[config.mk]
export PLATFORM = ihp-sg13g2
export DESIGN_NAME = fifo_rd_ctrl
export DESIGN_NICKNAME = d
export VERILOG_FILES = /design/src/rtl/async_fifo_pkg.sv /design/src/rtl/sync2.sv /design/src/rtl/fifo_rd_ctrl.sv
export SDC_FILE = /design/constraint.sdc
export NUM_CORES = 1
export LEC_CHECK = 0
export BUFFER_PORTS_ARGS = -buffer_cell sg13g2_buf_2
export CORE_MARGIN = 20
export CORE_UTILIZATION = 55
export CTS_BUF_LIST = sg13g2_buf_8 sg13g2_buf_16
export DETAILED_ROUTE_END_ITERATION = 8
export HOLD_SLACK_MARGIN = 0.15
export PLACE_DENSITY = 0.86
export REMOVE_ABC_BUFFERS = 1
export SKIP_LAST_GASP = 1
export SLEW_MARGIN = 5
export SYNTH_ARGS = -nofsm -noshare
export SYNTH_HDL_FRONTEND = slang
export SYNTH_HIERARCHICAL = 1
export SYNTH_SLANG_ARGS = --single-unit
[constraint.sdc]
create_clock -name clk_rd -period 1.5 [get_ports clk_rd]
set_clock_uncertainty 0.05 [all_clocks]
set_input_delay 0 -clock clk_rd [delete_from_list [all_inputs] [get_ports clk_rd]]
set_output_delay 0 -clock clk_rd [all_outputs]
set_load 0.1 [all_outputs]
[src/rtl/async_fifo_pkg.sv]
`default_nettype none
// +----------------------------------------------------------------------+
// | Module      : async_fifo_pkg                                         |
// | Description : Shared types and Gray/binary pointer conversions for   |
// |               the asynchronous FIFO read/write controllers.          |
// | Revision    : 1.0 - initial release                                  |
// +----------------------------------------------------------------------+
package async_fifo_pkg;

   // Conversions work on a 32-bit container. Callers zero-extend
   // narrower pointers in and size-cast the result back down. Leading
   // zeros do not disturb either conversion.
   localparam int PTR_MAX_W = 32;

   typedef logic [PTR_MAX_W-1:0] ptr_word_t;

   // Read-side output stage: IDLE has no word at o_data, HOLD has one.
   typedef enum logic [0:0] {
      ST_IDLE = 1'b0,
      ST_HOLD = 1'b1
   } rd_state_e;

   function automatic ptr_word_t bin2gray(input ptr_word_t bin);
      return bin ^ (bin >> 1);
   endfunction

   function automatic ptr_word_t gray2bin(input ptr_word_t gray);
      ptr_word_t bin;
      bin[PTR_MAX_W-1] = gray[PTR_MAX_W-1];
      for (int i = PTR_MAX_W - 2; i >= 0; i--) begin
         bin[i] = bin[i+1] ^ gray[i];
      end
      return bin;
   endfunction

endpackage
`default_nettype wire

[src/rtl/sync2.sv]
`default_nettype none
// +----------------------------------------------------------------------+
// | Module      : sync2                                                  |
// | Description : Two-flop synchronizer, parameterized width, with       |
// |               asynchronous active-low clear.                         |
// | Revision    : 1.0 - initial release                                  |
// +----------------------------------------------------------------------+
module sync2 #(
   parameter int Width = 1
) (
   input  logic             clk,
   input  logic             rst_n,
   input  logic [Width-1:0] i_d,
   output logic [Width-1:0] o_q
);

   logic [Width-1:0] meta_q;
   logic [Width-1:0] meta_d;
   logic [Width-1:0] sync_q;
   logic [Width-1:0] sync_d;

   // Shift the input through two stages.
   always_comb begin
      meta_d = i_d;
      sync_d = meta_q;
   end

   // Synchronizer flops. The clear is asynchronous.
   always_ff @(posedge clk or negedge rst_n) begin
      if (!rst_n) begin
         meta_q <= '0;
         sync_q <= '0;
      end else begin
         meta_q <= meta_d;
         sync_q <= sync_d;
      end
   end

   assign o_q = sync_q;

endmodule
`default_nettype wire

[src/rtl/fifo_rd_ctrl.sv]
`default_nettype none
// +----------------------------------------------------------------------+
// | Module      : fifo_rd_ctrl                                           |
// | Description : Read-side controller of an asynchronous FIFO. It       |
// |               synchronizes the write pointer, issues RAM reads and   |
// |               presents one word at a time to a valid/ready consumer. |
// | Revision    : 1.0 - initial release                                  |
// +----------------------------------------------------------------------+
module fifo_rd_ctrl
   import async_fifo_pkg::*;
#(
   parameter int Depth          = 8,
   parameter int Width          = 4,
   parameter int PtrWidth       = $clog2(Depth),
   parameter int AlmostEmptyThr = 2
) (
   input  logic                clk_rd,
   input  logic                rst_n,
   input  logic [PtrWidth:0]   i_wr_ptr_gray,
   output logic [PtrWidth:0]   o_rd_ptr_gray,
   output logic                o_ram_rd_en,
   output logic [PtrWidth-1:0] o_ram_rd_addr,
   input  logic [Width-1:0]    i_ram_rd_data,
   output logic [Width-1:0]    o_data,
   output logic                o_valid,
   input  logic                i_ready,
   output logic                o_empty,
   output logic                o_almost_empty,
   output logic [PtrWidth:0]   o_count
);

   localparam int              PW     = PtrWidth + 1;
   localparam logic [PtrWidth:0] AE_THR = PW'(AlmostEmptyThr);

   logic              rst_sync_n;
   logic [PtrWidth:0] wr_gray_sync;
   logic [PtrWidth:0] wr_bin;
   logic [PtrWidth:0] rd_bin_q;
   logic [PtrWidth:0] rd_bin_d;
   logic [PtrWidth:0] rd_gray_q;
   logic [PtrWidth:0] rd_gray_d;
   logic [PtrWidth:0] count;
   logic              empty;
   logic              fetch;
   logic              valid;
   rd_state_e         state_q;
   rd_state_e         state_d;

   // Reset asserts immediately and releases two clk_rd edges later.
   sync2 #(
      .Width (1)
   ) u_rst_sync (
      .clk   (clk_rd),
      .rst_n (rst_n),
      .i_d   (1'b1),
      .o_q   (rst_sync_n)
   );

   // Gray-coded write pointer crossing into the read domain.
   sync2 #(
      .Width (PW)
   ) u_wr_sync (
      .clk   (clk_rd),
      .rst_n (rst_sync_n),
      .i_d   (i_wr_ptr_gray),
      .o_q   (wr_gray_sync)
   );

   // Occupancy and flags from the synchronized write pointer. The
   // subtraction wraps naturally at PW bits, so a full RAM reads Depth.
   always_comb begin
      wr_bin = PW'(gray2bin(PTR_MAX_W'(wr_gray_sync)));
      count  = wr_bin - rd_bin_q;
      empty  = (rd_bin_q == wr_bin);
   end

   // A RAM read is issued when a word is available and the output slot
   // is free or is being emptied this cycle.
   always_comb begin
      fetch     = !empty && (!valid || i_ready);
      rd_bin_d  = rd_bin_q + {{PtrWidth{1'b0}}, fetch};
      rd_gray_d = PW'(bin2gray(PTR_MAX_W'(rd_bin_d)));
   end

   // Read pointer in binary, with its Gray copy kept in step for export.
   always_ff @(posedge clk_rd or negedge rst_sync_n) begin
      if (!rst_sync_n) begin
         rd_bin_q  <= '0;
         rd_gray_q <= '0;
      end else begin
         rd_bin_q  <= rd_bin_d;
         rd_gray_q <= rd_gray_d;
      end
   end

   // Output-stage state register.
   always_ff @(posedge clk_rd or negedge rst_sync_n) begin
      if (!rst_sync_n) begin
         state_q <= ST_IDLE;
      end else begin
         state_q <= state_d;
      end
   end

   // Output-stage next state: a fetch always leaves a word at o_data.
   always_comb begin
      state_d = state_q;
      case (state_q)
         ST_IDLE: begin
            if (fetch) begin
               state_d = ST_HOLD;
            end
         end
         ST_HOLD: begin
            if (i_ready && !fetch) begin
               state_d = ST_IDLE;
            end
         end
         default: begin
            state_d = ST_IDLE;
         end
      endcase
   end

   // Output-stage decode.
   always_comb begin
      valid = (state_q == ST_HOLD);
   end

   // The RAM holds its read data while the strobe is low, so the word is
   // passed straight through rather than stored here.
   assign o_data         = i_ram_rd_data;
   assign o_valid        = valid;
   assign o_ram_rd_en    = fetch;
   assign o_ram_rd_addr  = rd_bin_q[PtrWidth-1:0];
   assign o_rd_ptr_gray  = rd_gray_q;
   assign o_empty        = empty;
   assign o_count        = count;
   assign o_almost_empty = (count <= AE_THR);

endmodule
`default_nettype wire
==> metrics, run 1 <==
Die H=around 100 um; Critical Path AT=1340 ps; Critical R2R Launch=u_wr_sync/o_q[3]; gpl congestion=approximately 0.5; syn_area_per_cell=14.81 um2; drt initial violations=102; Rel. slew slack=0.8204; CTS tree=done; share of layout cells above drive strength 1=0.1791; Yosys reg bits=18; Rows=16; Critical R2R Capture=o_rd_ptr_gray[1]; core area=~3800 um2; I/O Buffers=21; clock root cell=buf_8; synth top area cells=dfrbpq_1 (40%), xnor2_1 (8.5%), o21ai_1 (5.7%), nor2_1 (4.6%), a21oi_1 (4.1%); fmax=around 700 MHz; WP data required=about 1500 ps; Ports=30; WL Metal3=about 1900 um; Layout Nets=212; Placed Cells=~180; Tightest Hold Check Type=flop to asynchronous set/reset pin; CP Max Fanout=8; Startpoint Class=flop; run status=finished, final reports clean; # fillers=178; crit share post-route=0.9277; Final Hold Viols=0; DR vias=about 1200; R2R cell count=6; final non-filler cell total=about 200; Overflow after GRT=0; CTS Buf Count=5; Worst Tran Pin Value=roughly 450 ps; DR WL Metal4=268 um; DR pass1 iterations=4; Residual DRC=0; DIE WIDTH=around 100 um; DR vias/cell=between 6 and 7; H-tree Lvls=2; # setup viols final=0; Worst Setup Path Type=flop to output pin; global-route wire length before repair=roughly 7500 um; sequential fraction of the synthesis area=0.3971; Max Cap Viol=0; Pwr Density=1122 nW/um2; WL final=a little under 5000 um; DR WL/cell=approximately 24 um; CTS Buffer Depth=2; Worst Setup End Kind=output pin; vias in the first global route=1147; Clock Latency Late Sink=140 ps; pin count of the biggest net entering global routing=9; register clock-pin slew on the reported worst setup and hold paths=~20 ps; P_leak=approximately 83 nW; Post-synth top cells=dfrbpq_1 (18), nor2_1 (14), o21ai_1 (14); Yosys Warn Count=5; Synth cell types=30; max-fanout violation count=0; final slew viol count=0; hold slack=roughly 260 ps; maximum vdd drop=roughly 11 mV; Area Growth Syn to Fin=29.33%; TritonCTS Sinks=18; flop2flop setup slack=roughly 210 ps; Mapped Cells=150; cell taking the most area after synthesis=dfrbpq_1; cell with the most instances after synthesis=dfrbpq_1; GRT Util Overall=0.06406; n_taps=0; ANT cells=0; die area=10720 um2; top-area cell type share of the netlist area=0.3971; minimum clock period=roughly 1400 ps; top_reg_cell synth=dfrbpq_1; hpwl dp=3437 um; initial antenna violation count=0; Initial Utilization=0.5795; Cell Area, Synth=between 2000 and 2500 um2; Antenna Nets Post-Route=0; DRT Metal2 WL=between 2000 and 3000 um
## worst max-delay path, cell delays in order (launching register included)
cell      delay (ps)
dfrbpq_2         220
xnor2_1          210
xnor2_1          150
buf_1            140
o21ai_1          130
xnor2_1          110
buf_2            230
## kinds of logic (layout without fill, tap and decap cells)
family,after synthesis,after routing,share of synthesized area
AND/OR/NAND/NOR,58,58,0.2304
AO/OA/AOI/OAI,36,36,0.1691
buffers and inverters,20,71,0.08416
flip-flops,18,18,0.3971
XOR/XNOR,14,14,0.09151
multiplexers,3,3,0.02451
other,1,1,0.003268
## flip-flops by register name, summed over array words and instances, names as in the netlist
signal             flops
o_valid                1
u_rst_sync/o_q         1
u_wr_sync/meta_q       4
rd_bin_q               4
u_rst_sync/meta_q      1
u_wr_sync/o_q          4
o_rd_ptr_gray          3
## area by class of cell
type	instances	area, um2	share of cell area
clock buffers	5	117.9	0.04106
clock inverters	2	10.89	0.003790
inverters	7	38.10	0.01327
multi-input cells	111	1145	0.3986
flip-flops and latches	18	887.2	0.3089
tie cells	1	7.258	0.002527
repair buffers	57	665.9	0.2318
## worst max path at each step
stage | startpoint | end | slack, ps | cells past startpoint
6_report | u_wr_sync/o_q[3] | o_count[1] | 110 | 6
5_1_grt | u_wr_sync/o_q[3] | o_almost_empty | -7 | 7
4_1_cts | u_wr_sync/o_q[2] | o_almost_empty | 30 | 7
3_5_place_dp | u_wr_sync/o_q[2] | o_rd_ptr_gray[1] | 170 | 6
3_3_place_gp | u_wr_sync/o_q[2] | o_rd_ptr_gray[1] | 230 | 6
2_1_floorplan | rd_bin_q[1] | o_almost_empty | -770 | 5
## stage by stage
stage | utilization | TNS [ps] | total power [mW] | setup WS [ps] | cell area (um2)
2_1_floorplan | - | -2399 | 2.230 | -765.4 | 2072
3_3_place_gp | 0.6420 | 0 | 2.751 | 234.7 | 2460
3_5_place_dp | 0.6420 | 0 | 2.789 | 174.8 | 2460
4_1_cts | 0.7396 | 0 | 3.214 | 27.49 | 2834
5_1_grt | 0.7495 | -6.564 | 3.355 | -6.564 | 2872
6_report | 0.7495 | 0 | 3.224 | 108.5 | 2872
## power breakdown
part | switching (mW) | internal [mW]
logic | 1.33 | 0.640
registers | 0.0777 | 0.797
clock network | 0.127 | 0.249
total | 1.54 | 1.69
## timing repair
action / 4_1_cts / 5_1_grt
gates resized for setup: 0 / 5
hold buffers: 15 / 0
endpoints found under the setup margin: 0 / 5
endpoints found under the hold margin: 17 / 0
setup buffers: 0 / 4
## routing by layer
metal	vias up	global-route usage	part of all wire
Metal5	-	0	0
Metal1	625	-	-
Metal2	537	0.1823	0.55
Metal3	63	0.08716	0.39
Metal4	0	0	0.055
## cells in the final DEF, fill, tap and decap left out, drive strengths merged, types with 8 or more instances in the layout
master and instances:
nor2 14, inv 9, nand3 10, nand2 8
o21ai 14, dlygate4sd3 15, dfrbpq 18, buf 47
a21oi 11, xnor2 13
(Power assumes the default switching activity.)
==> run 2, diff against run 1 <==
--- a/config.mk
+++ b/config.mk
@@ -6,16 +6,15 @@
 export NUM_CORES = 1
 export LEC_CHECK = 0
 export BUFFER_PORTS_ARGS = -buffer_cell sg13g2_buf_2
-export CORE_MARGIN = 20
-export CORE_UTILIZATION = 55
+export CORE_AREA = 20 20 83 86
 export CTS_BUF_LIST = sg13g2_buf_8 sg13g2_buf_16
 export DETAILED_ROUTE_END_ITERATION = 8
+export DIE_AREA = 0 0 103 106
 export HOLD_SLACK_MARGIN = 0.15
-export PLACE_DENSITY = 0.86
+export PLACE_DENSITY = 0.77
 export REMOVE_ABC_BUFFERS = 1
 export SKIP_LAST_GASP = 1
-export SLEW_MARGIN = 5
+export SLEW_MARGIN = 40
 export SYNTH_ARGS = -nofsm -noshare
 export SYNTH_HDL_FRONTEND = slang
-export SYNTH_HIERARCHICAL = 1
 export SYNTH_SLANG_ARGS = --single-unit
==> metrics, run 2 <==
Mapped Cells=102 (was 150); initial antenna violation count=0 (unchanged); max-fanout violation count=0 (unchanged); hpwl dp=2419 um (was 3437 um); P_leak=105.7 nW (was 82.76 nW); global-route wire length before repair=5918 um (was 7488 um); vias in the first global route=849 (was 1147); pin count of the biggest net entering global routing=9 (unchanged); Die H=106 um (was 103.5 um); n_taps=0 (unchanged); Clock Latency Late Sink=140 ps (about the same); syn_area_per_cell=17.72 um2 (was 14.81 um2); Tightest Hold Check Type=flop to flop (was flop to asynchronous set/reset pin); # setup viols final=1 (was 0); minimum clock period=1575 ps (was 1391 ps); Ports=30 (unchanged); CP top delay family=compound AO/OA/AOI/OAI gates (was XOR/XNOR gates); largest family of logic cells by synthesized area=simple AND/OR/NAND/NOR gates (unchanged); Startpoint Class=flop (unchanged); WP data required=1450 ps (about the same); Worst Tran Pin Value=467.8 ps (was 450.3 ps); unrepaired setup endpoints after global routing=yes; Max Cap Viol=0 (unchanged); Rel. slew slack=0.8134 (was 0.8204); post-synthesis simple-gate area fraction=0.1918 (was 0.2304); Synth cell types=26 (was 30); Initial Utilization=0.4788 (was 0.5795); synth top area cells=dfrbpq_1 (49%), xnor2_1 (11%), xor2_1 (4.0%), buf_4 (3.2%), nand2_1 (3.2%) (was dfrbpq_1 (40%), xnor2_1 (8.5%), o21ai_1 (5.7%), nor2_1 (4.6%), a21oi_1 (4.1%)); DR pass1 iterations=4 (unchanged); CTS Buf Count=5 (unchanged); Power, Total=2.898 mW (was 3.224 mW); CP Max Fanout=5 (was 8); Core Util, Final=0.6442 (was 0.7495); Antenna Nets Post-Route=0 (unchanged); fmax=635.0 MHz (was 718.7 MHz); top sig layer=Metal4 (unchanged); final slew viol count=0 (unchanged); Worst Setup End Kind=output pin (unchanged); GRT Util Overall=0.05337 (was 0.06406); DRT Metal2 WL=2371 um (was 2667 um); cell with the most instances after synthesis=dfrbpq_1 (unchanged); setup_tns=-74.74 ps (was 0 ps); ANT cells=0 (unchanged); DR vias/cell=5.618 (was 6.095); top_reg_cell synth=dfrbpq_1 (unchanged); Worst Setup Path Type=flop to output pin (unchanged); WL Metal3=1335 um (was 1907 um); gpl congestion=0.4851 (was 0.4879); DR vias=854 (was 1225); TritonCTS Sinks=18 (unchanged); I/O Buffers=21 (unchanged); die area=10920 um2 (was 10720 um2); DR WL Metal4=98 um (was 268 um); slowest library cell on the worst path=a221oi_1 (was buf_2); Critical Path AT=1520 ps (was 1340 ps); CTS Buffer Depth=2 (unchanged); post-synthesis compound-gate area fraction=0.05617 (was 0.1691); clock root cell=buf_8 (unchanged); cell taking the most area after synthesis=dfrbpq_1 (unchanged); Layout Nets=163 (was 212); mux cell area share after synthesis=0.02109 (was 0.02451); chain of cells forming the critical path=xnor2_1 -> xor2_1 -> o21ai_1 -> buf_2 -> buf_1 -> nand3_1 -> and4_1 -> a221oi_1 -> buf_16 (was xnor2_1 -> xnor2_1 -> buf_1 -> o21ai_1 -> xnor2_1 -> buf_2); commonest non-fill, non-tap cell in the layout=buf_2 (unchanged); Rows=16 (unchanged); maximum vdd drop=10.56 mV (about the same); core area=3774 um2 (was 3832 um2); crit share post-route=1.050 (was 0.9277); drt initial violations=51 (was 102); sequential fraction of the synthesis area=0.4880 (was 0.3971); Pwr Density=1192 nW/um2 (was 1122 nW/um2); share of layout cells above drive strength 1=0.2171 (was 0.1791); H-tree Lvls=2 (unchanged); run status=finished with violations (was finished, final reports clean); Post-synth top cells=dfrbpq_1 (18), xnor2_1 (14), nand2_1 (8), nor2_1 (8), xor2_1 (5) (was dfrbpq_1 (18), nor2_1 (14), o21ai_1 (14)); DIE WIDTH=103 um (was 103.5 um); failing checks=negative setup slack; crit-path max cell delay=280 ps (was 230 ps); post-synthesis xor/xnor area fraction=0.1526 (was 0.09151); WL final=3805 um (was 4842 um); CP Buf/Inv Count=3 (was 2); Cell Area, Synth=1807 um2 (was 2221 um2); Yosys reg bits=18 (unchanged); CTS tree=done (unchanged); Residual DRC=0 (unchanged); DR WL/cell=25.03 um (was 24.09 um); Overflow after GRT=0 (unchanged); top-area cell type share of the netlist area=0.4880 (was 0.3971); setup ws final=-74.74 ps (was 108.5 ps); commonest non-fill, non-tap cells in the layout=buf_2 (23), dfrbpq_1 (18), xnor2_1 (14), dlygate4sd3_1 (14), buf_1 (14) (was buf_2 (22), buf_1 (18), dlygate4sd3_1 (15), dfrbpq_1 (15)); Area Growth Syn to Fin=34.54% (was 29.33%); Final Hold Viols=0 (unchanged); Yosys Warn Count=1 (was 5); register clock-pin slew on the reported worst setup and hold paths=20 ps (about the same)
## run 2: kinds of logic after synthesis
| group | after synthesis |
|---|---|
| and+or+nand+nor | 39 |
| xor gates and xnor gates | 19 |
| DFF | 18 |
| buffers and inverters | 14 |
| AOI/OAI and AO/OA | 9 |
| muxes | 2 |
| other | 1 |
## run 2: layer usage
| metal | GRT usage | vias up |
|---|---|---|
| Metal1 | - | 447 |
| Metal2 | 0.1674 | 389 |
| Metal3 | 0.06254 | 18 |
| Metal4 | 0 | 0 |
| Metal5 | 0 | - |
## run 2: through the flow
stage | hold slack, ps | worst slack (ps) | std cells | instance area, um2
finish | 160.4 | -74.74 | 152 | 2431
global route | 172.3 | -173.8 | 152 | 2431
CTS | 160.8 | -52.81 | 150 | 2417
detailed placement | -49.17 | 31.03 | 124 | 2018
global placement | -49.17 | 130.7 | 124 | 2018
floorplan | -50.00 | -774.7 | 92 | 1673
## run 2: cell type report
type / count / area (um2)
Multi-Input combinational cell: 69 / 762.0
Sequential cell: 18 / 881.8
Clock inverter: 2 / 10.89
Tie cell: 1 / 7.258
Fill cell: 182 / 1343
Timing Repair Buffer: 53 / 629.6
Clock buffer: 5 / 117.9
Inverter: 4 / 21.77
## run 2: final timing paths
check | slack (ps) | cells past startpoint | to | from
max in group asynchronous | 840 | 1 | u_wr_sync.meta_q[0] | u_rst_sync.o_q
min in group asynchronous | 260 | 0 | o_rd_ptr_gray[1] | u_rst_sync.o_q
min reg2reg | 160 | 0 | u_rst_sync.o_q | u_rst_sync.meta_q
max reg2reg | 170 | 8 | o_rd_ptr_gray[0] | u_wr_sync.o_q[3]
min | 160 | 0 | u_rst_sync.o_q | u_rst_sync.meta_q
max | -70 | 9 | o_almost_empty | u_wr_sync.o_q[3]
## run 2: where the power goes
| group | switching (mW) | internal (mW) |
|---|---|---|
| Combinational | 1.15 | 0.514 |
| Sequential | 0.0621 | 0.796 |
| Clock | 0.127 | 0.249 |
| Total | 1.34 | 1.56 |
## run 2: repair_timing
item,CTS,global route
cloned,0,0
gates resized for setup,2,0
setup buffers,5,2
hold buffers,14,0
endpoints found under the setup margin,2,2
endpoints found under the hold margin,15,0
pin swaps,4,7
==> run 3, diff against run 2 <==
--- a/config.mk
+++ b/config.mk
@@ -5,13 +5,14 @@
 export SDC_FILE = /design/constraint.sdc
 export NUM_CORES = 1
 export LEC_CHECK = 0
+export ABC_AREA = 1
 export BUFFER_PORTS_ARGS = -buffer_cell sg13g2_buf_2
 export CORE_AREA = 20 20 83 86
 export CTS_BUF_LIST = sg13g2_buf_8 sg13g2_buf_16
 export DETAILED_ROUTE_END_ITERATION = 8
 export DIE_AREA = 0 0 103 106
 export HOLD_SLACK_MARGIN = 0.15
-export PLACE_DENSITY = 0.77
+export PLACE_DENSITY = 0.69
 export REMOVE_ABC_BUFFERS = 1
 export SKIP_LAST_GASP = 1
 export SLEW_MARGIN = 40
==> metrics, run 3 <==
Worst Tran Pin Value=450.3 ps (was 467.8 ps); WP data required=1450 ps (about the same); vias in the first global route=666 (was 849); global-route wire length before repair=4363 um (was 5918 um); Antenna Nets Post-Route=0 (unchanged); Startpoint Class=flop (unchanged); Clock Latency Late Sink=140 ps (about the same); CTS Buffer Depth=2 (unchanged); Initial Utilization=0.4048 (was 0.4788); cell with the most instances after synthesis=dfrbpq_1 (unchanged); crit share post-route=0.9240 (was 1.050); Overflow after GRT=0 (unchanged); I/O Buffers=21 (unchanged); Critical R2R Launch=u_wr_sync.o_q[3] (unchanged); hpwl dp=1882 um (was 2419 um); Area Growth Syn to Fin=39.19% (was 34.54%); Comb pwr share=0.551 (was 0.574); fmax=721.5 MHz (was 635.0 MHz); die area=10920 um2 (unchanged); Critical Path End=o_almost_empty (unchanged); Worst Setup End Kind=output pin (unchanged); Layout Nets=144 (was 163); GRT Util Overall=0.03786 (was 0.05337); n_taps=0 (unchanged); register clock-pin slew on the reported worst setup and hold paths=20 ps (about the same); synth top area cells=dfrbpq_1 (58%), nand3_1 (7.7%), nand2_2 (6.4%), nand2_1 (6.2%), xnor2_1 (4.8%) (was dfrbpq_1 (49%), xnor2_1 (11%), xor2_1 (4.0%), buf_4 (3.2%), nand2_1 (3.2%)); DR vias/cell=4.880 (was 5.618); maximum vdd drop=5.968 mV (was 10.56 mV); Post-synth top cells=dfrbpq_1 (18), nand2_1 (13), nand3_1 (13) (was dfrbpq_1 (18), xnor2_1 (14), nand2_1 (8), nor2_1 (8), xor2_1 (5)); Switch Pwr=1.279 mW (was 1.338 mW); Worst Setup SP=u_wr_sync.o_q[3] (unchanged); gpl congestion=0.4730 (was 0.4851); WL final=2851 um (was 3805 um); CP Max Fanout=4 (was 5); Ports=30 (unchanged); H-tree Lvls=2 (unchanged); initial antenna violation count=0 (unchanged); Tightest Hold Check Type=flop to asynchronous set/reset pin (was flop to flop); Worst Setup Path Type=flop to output pin (unchanged); final slew viol count=0 (unchanged); Pwr Density=1268 nW/um2 (was 1192 nW/um2); top_reg_cell synth=dfrbpq_1 (unchanged); commonest non-fill, non-tap cell in the layout=buf_2 (unchanged); Critical Path AT=1340 ps (was 1520 ps); R2R cell count=11 (was 8); Max Cap Viol=0 (unchanged); Cell Area, Synth=1528 um2 (was 1807 um2); # setup viols final=0 (was 1); commonest non-fill, non-tap cells in the layout=buf_2 (19), dfrbpq_1 (16), dlygate4sd3_1 (15) (was buf_2 (23), dfrbpq_1 (18), xnor2_1 (14), dlygate4sd3_1 (14), buf_1 (14)); cell taking the most area after synthesis=dfrbpq_1 (unchanged); Residual DRC=0 (unchanged); clock root cell=buf_8 (unchanged); CTS Buf Count=5 (unchanged); Rows=16 (unchanged); Final Hold Viols=0 (unchanged); # fillers=206 (was 182); run status=finished, final reports clean (was finished with violations); sequential fraction of the synthesis area=0.5772 (was 0.4880); Flop pwr share=0.313 (was 0.296); ANT cells=0 (unchanged); flop2flop setup slack=190 ps (was 170 ps); Core Util, Final=0.5635 (was 0.6442); Synth cell types=20 (was 26); P_leak=120.3 nW (was 105.7 nW); core area=3774 um2 (unchanged); Power, Total=2.696 mW (was 2.898 mW); drt initial violations=25 (was 51); share of layout cells above drive strength 1=0.3308 (was 0.2171); internal power=1.417 mW (was 1.559 mW); TritonCTS Sinks=18 (unchanged); minimum clock period=1386 ps (was 1575 ps); pin count of the biggest net entering global routing=9 (unchanged); Clk network pwr share=0.136 (was 0.130); syn_area_per_cell=17.17 um2 (was 17.72 um2); DIE WIDTH=103 um (unchanged); hold slack=248.7 ps (was 160.4 ps); Yosys Warn Count=1 (unchanged); DR WL/cell=21.44 um (was 25.03 um); Rel. slew slack=0.8204 (was 0.8134); max-fanout violation count=0 (unchanged); Yosys reg bits=18 (unchanged); DR vias=649 (was 854); CTS tree=done (unchanged); Critical R2R Capture=o_rd_ptr_gray[1] (was o_rd_ptr_gray[0]); Mapped Cells=89 (was 102); setup_tns=0 ps (was -74.74 ps); Switching Share=0.4745 (was 0.4619); top-area cell type share of the netlist area=0.5772 (was 0.4880); Die H=106 um (unchanged); DR pass1 iterations=4 (unchanged)
## run 3: cells by family (layout without fill, tap and decap cells)
group | count (synthesis) | count (layout) | share of synthesized area
flip-flops | 18 | 18 | 0.5772
AND/OR/NAND/NOR | 46 | 46 | 0.2791
buffers and inverters | 16 | 60 | 0.06651
XOR/XNOR | 7 | 7 | 0.06651
other | 1 | 1 | 0.004751
AO/OA/AOI/OAI | 1 | 1 | 0.005938
## run 3: area by class of cell
type                       count  area (um2)  area share
timing repair buffer          41       491.7      0.2312
multi-input combinational     54       540.7      0.2543
clock inverter                 2       10.89    0.005119
clock buffer                   5       117.9     0.05546
sequential                    18       885.4      0.4164
inverter                      12       72.58     0.03413
tie                            1       7.258    0.003413
## run 3: routing by layer
| layer | GRT usage | wire, um |
|---|---|---|
| Metal2 | 0.1099 | 1760 |
| Metal5 | 0 | 0 |
| Metal4 | 0 | 84 |
| Metal3 | 0.05069 | 1006 |
## run 3: worst max-delay path, stage by stage, from the launching register on
cell      delay (ps)
dfrbpq_2         200
inv_2             30
nand2_2           50
nand2_2           80
nand2_2           40
nand3_1          100
nand2_1           70
nand2_2           70
nand2_1           50
nand2_2           50
xor2_1           110
a21oi_1           80
nor2b_1          140
buf_8            130
## run 3: repair_timing
item | in CTS | in global routing
resized for setup | 1 | 5
hold endpoints to repair | 16 | 0
pin swaps | 0 | 2
hold buffers | 15 | 0
setup buffers | 0 | 3
setup endpoints to repair | 1 | 2
## run 3: power groups by stage
| stage | clock, mW | sequential [mW] | combinational [mW] |
|---|---|---|---|
| after global routing | 0.399 | 0.853 | 1.56 |
| final | 0.366 | 0.845 | 1.48 |
| after detailed placement | 0 | 0.846 | 1.38 |
| after global placement | 0 | 0.846 | 1.38 |
| after floorplan | 0 | 1.17 | 0.808 |
| after CTS | 0.377 | 0.843 | 1.45 |
## run 3: worst min-delay path by stage
stage,start,endpoint,cells after the start
5_1_grt,u_rst_sync.o_q,rd_bin_q[3],0
3_5_place_dp,i_ram_rd_data[0],o_data[0],0
3_3_place_gp,i_ram_rd_data[0],o_data[0],0
6_report,u_rst_sync.o_q,rd_bin_q[3],0
2_1_floorplan,i_ram_rd_data[0],o_data[0],0
4_1_cts,u_rst_sync.o_q,rd_bin_q[3],0
## run 3: per-stage QoR
step                      instances  setup WS [ps]  cell area [um2]
final                           133          114.0             2126
after global routing            133         -9.209             2126
after CTS                       130          27.89             2083
after detailed placement        108          146.6             1704
after global placement          108          208.3             1704
after floorplan                  85         -966.8             1499
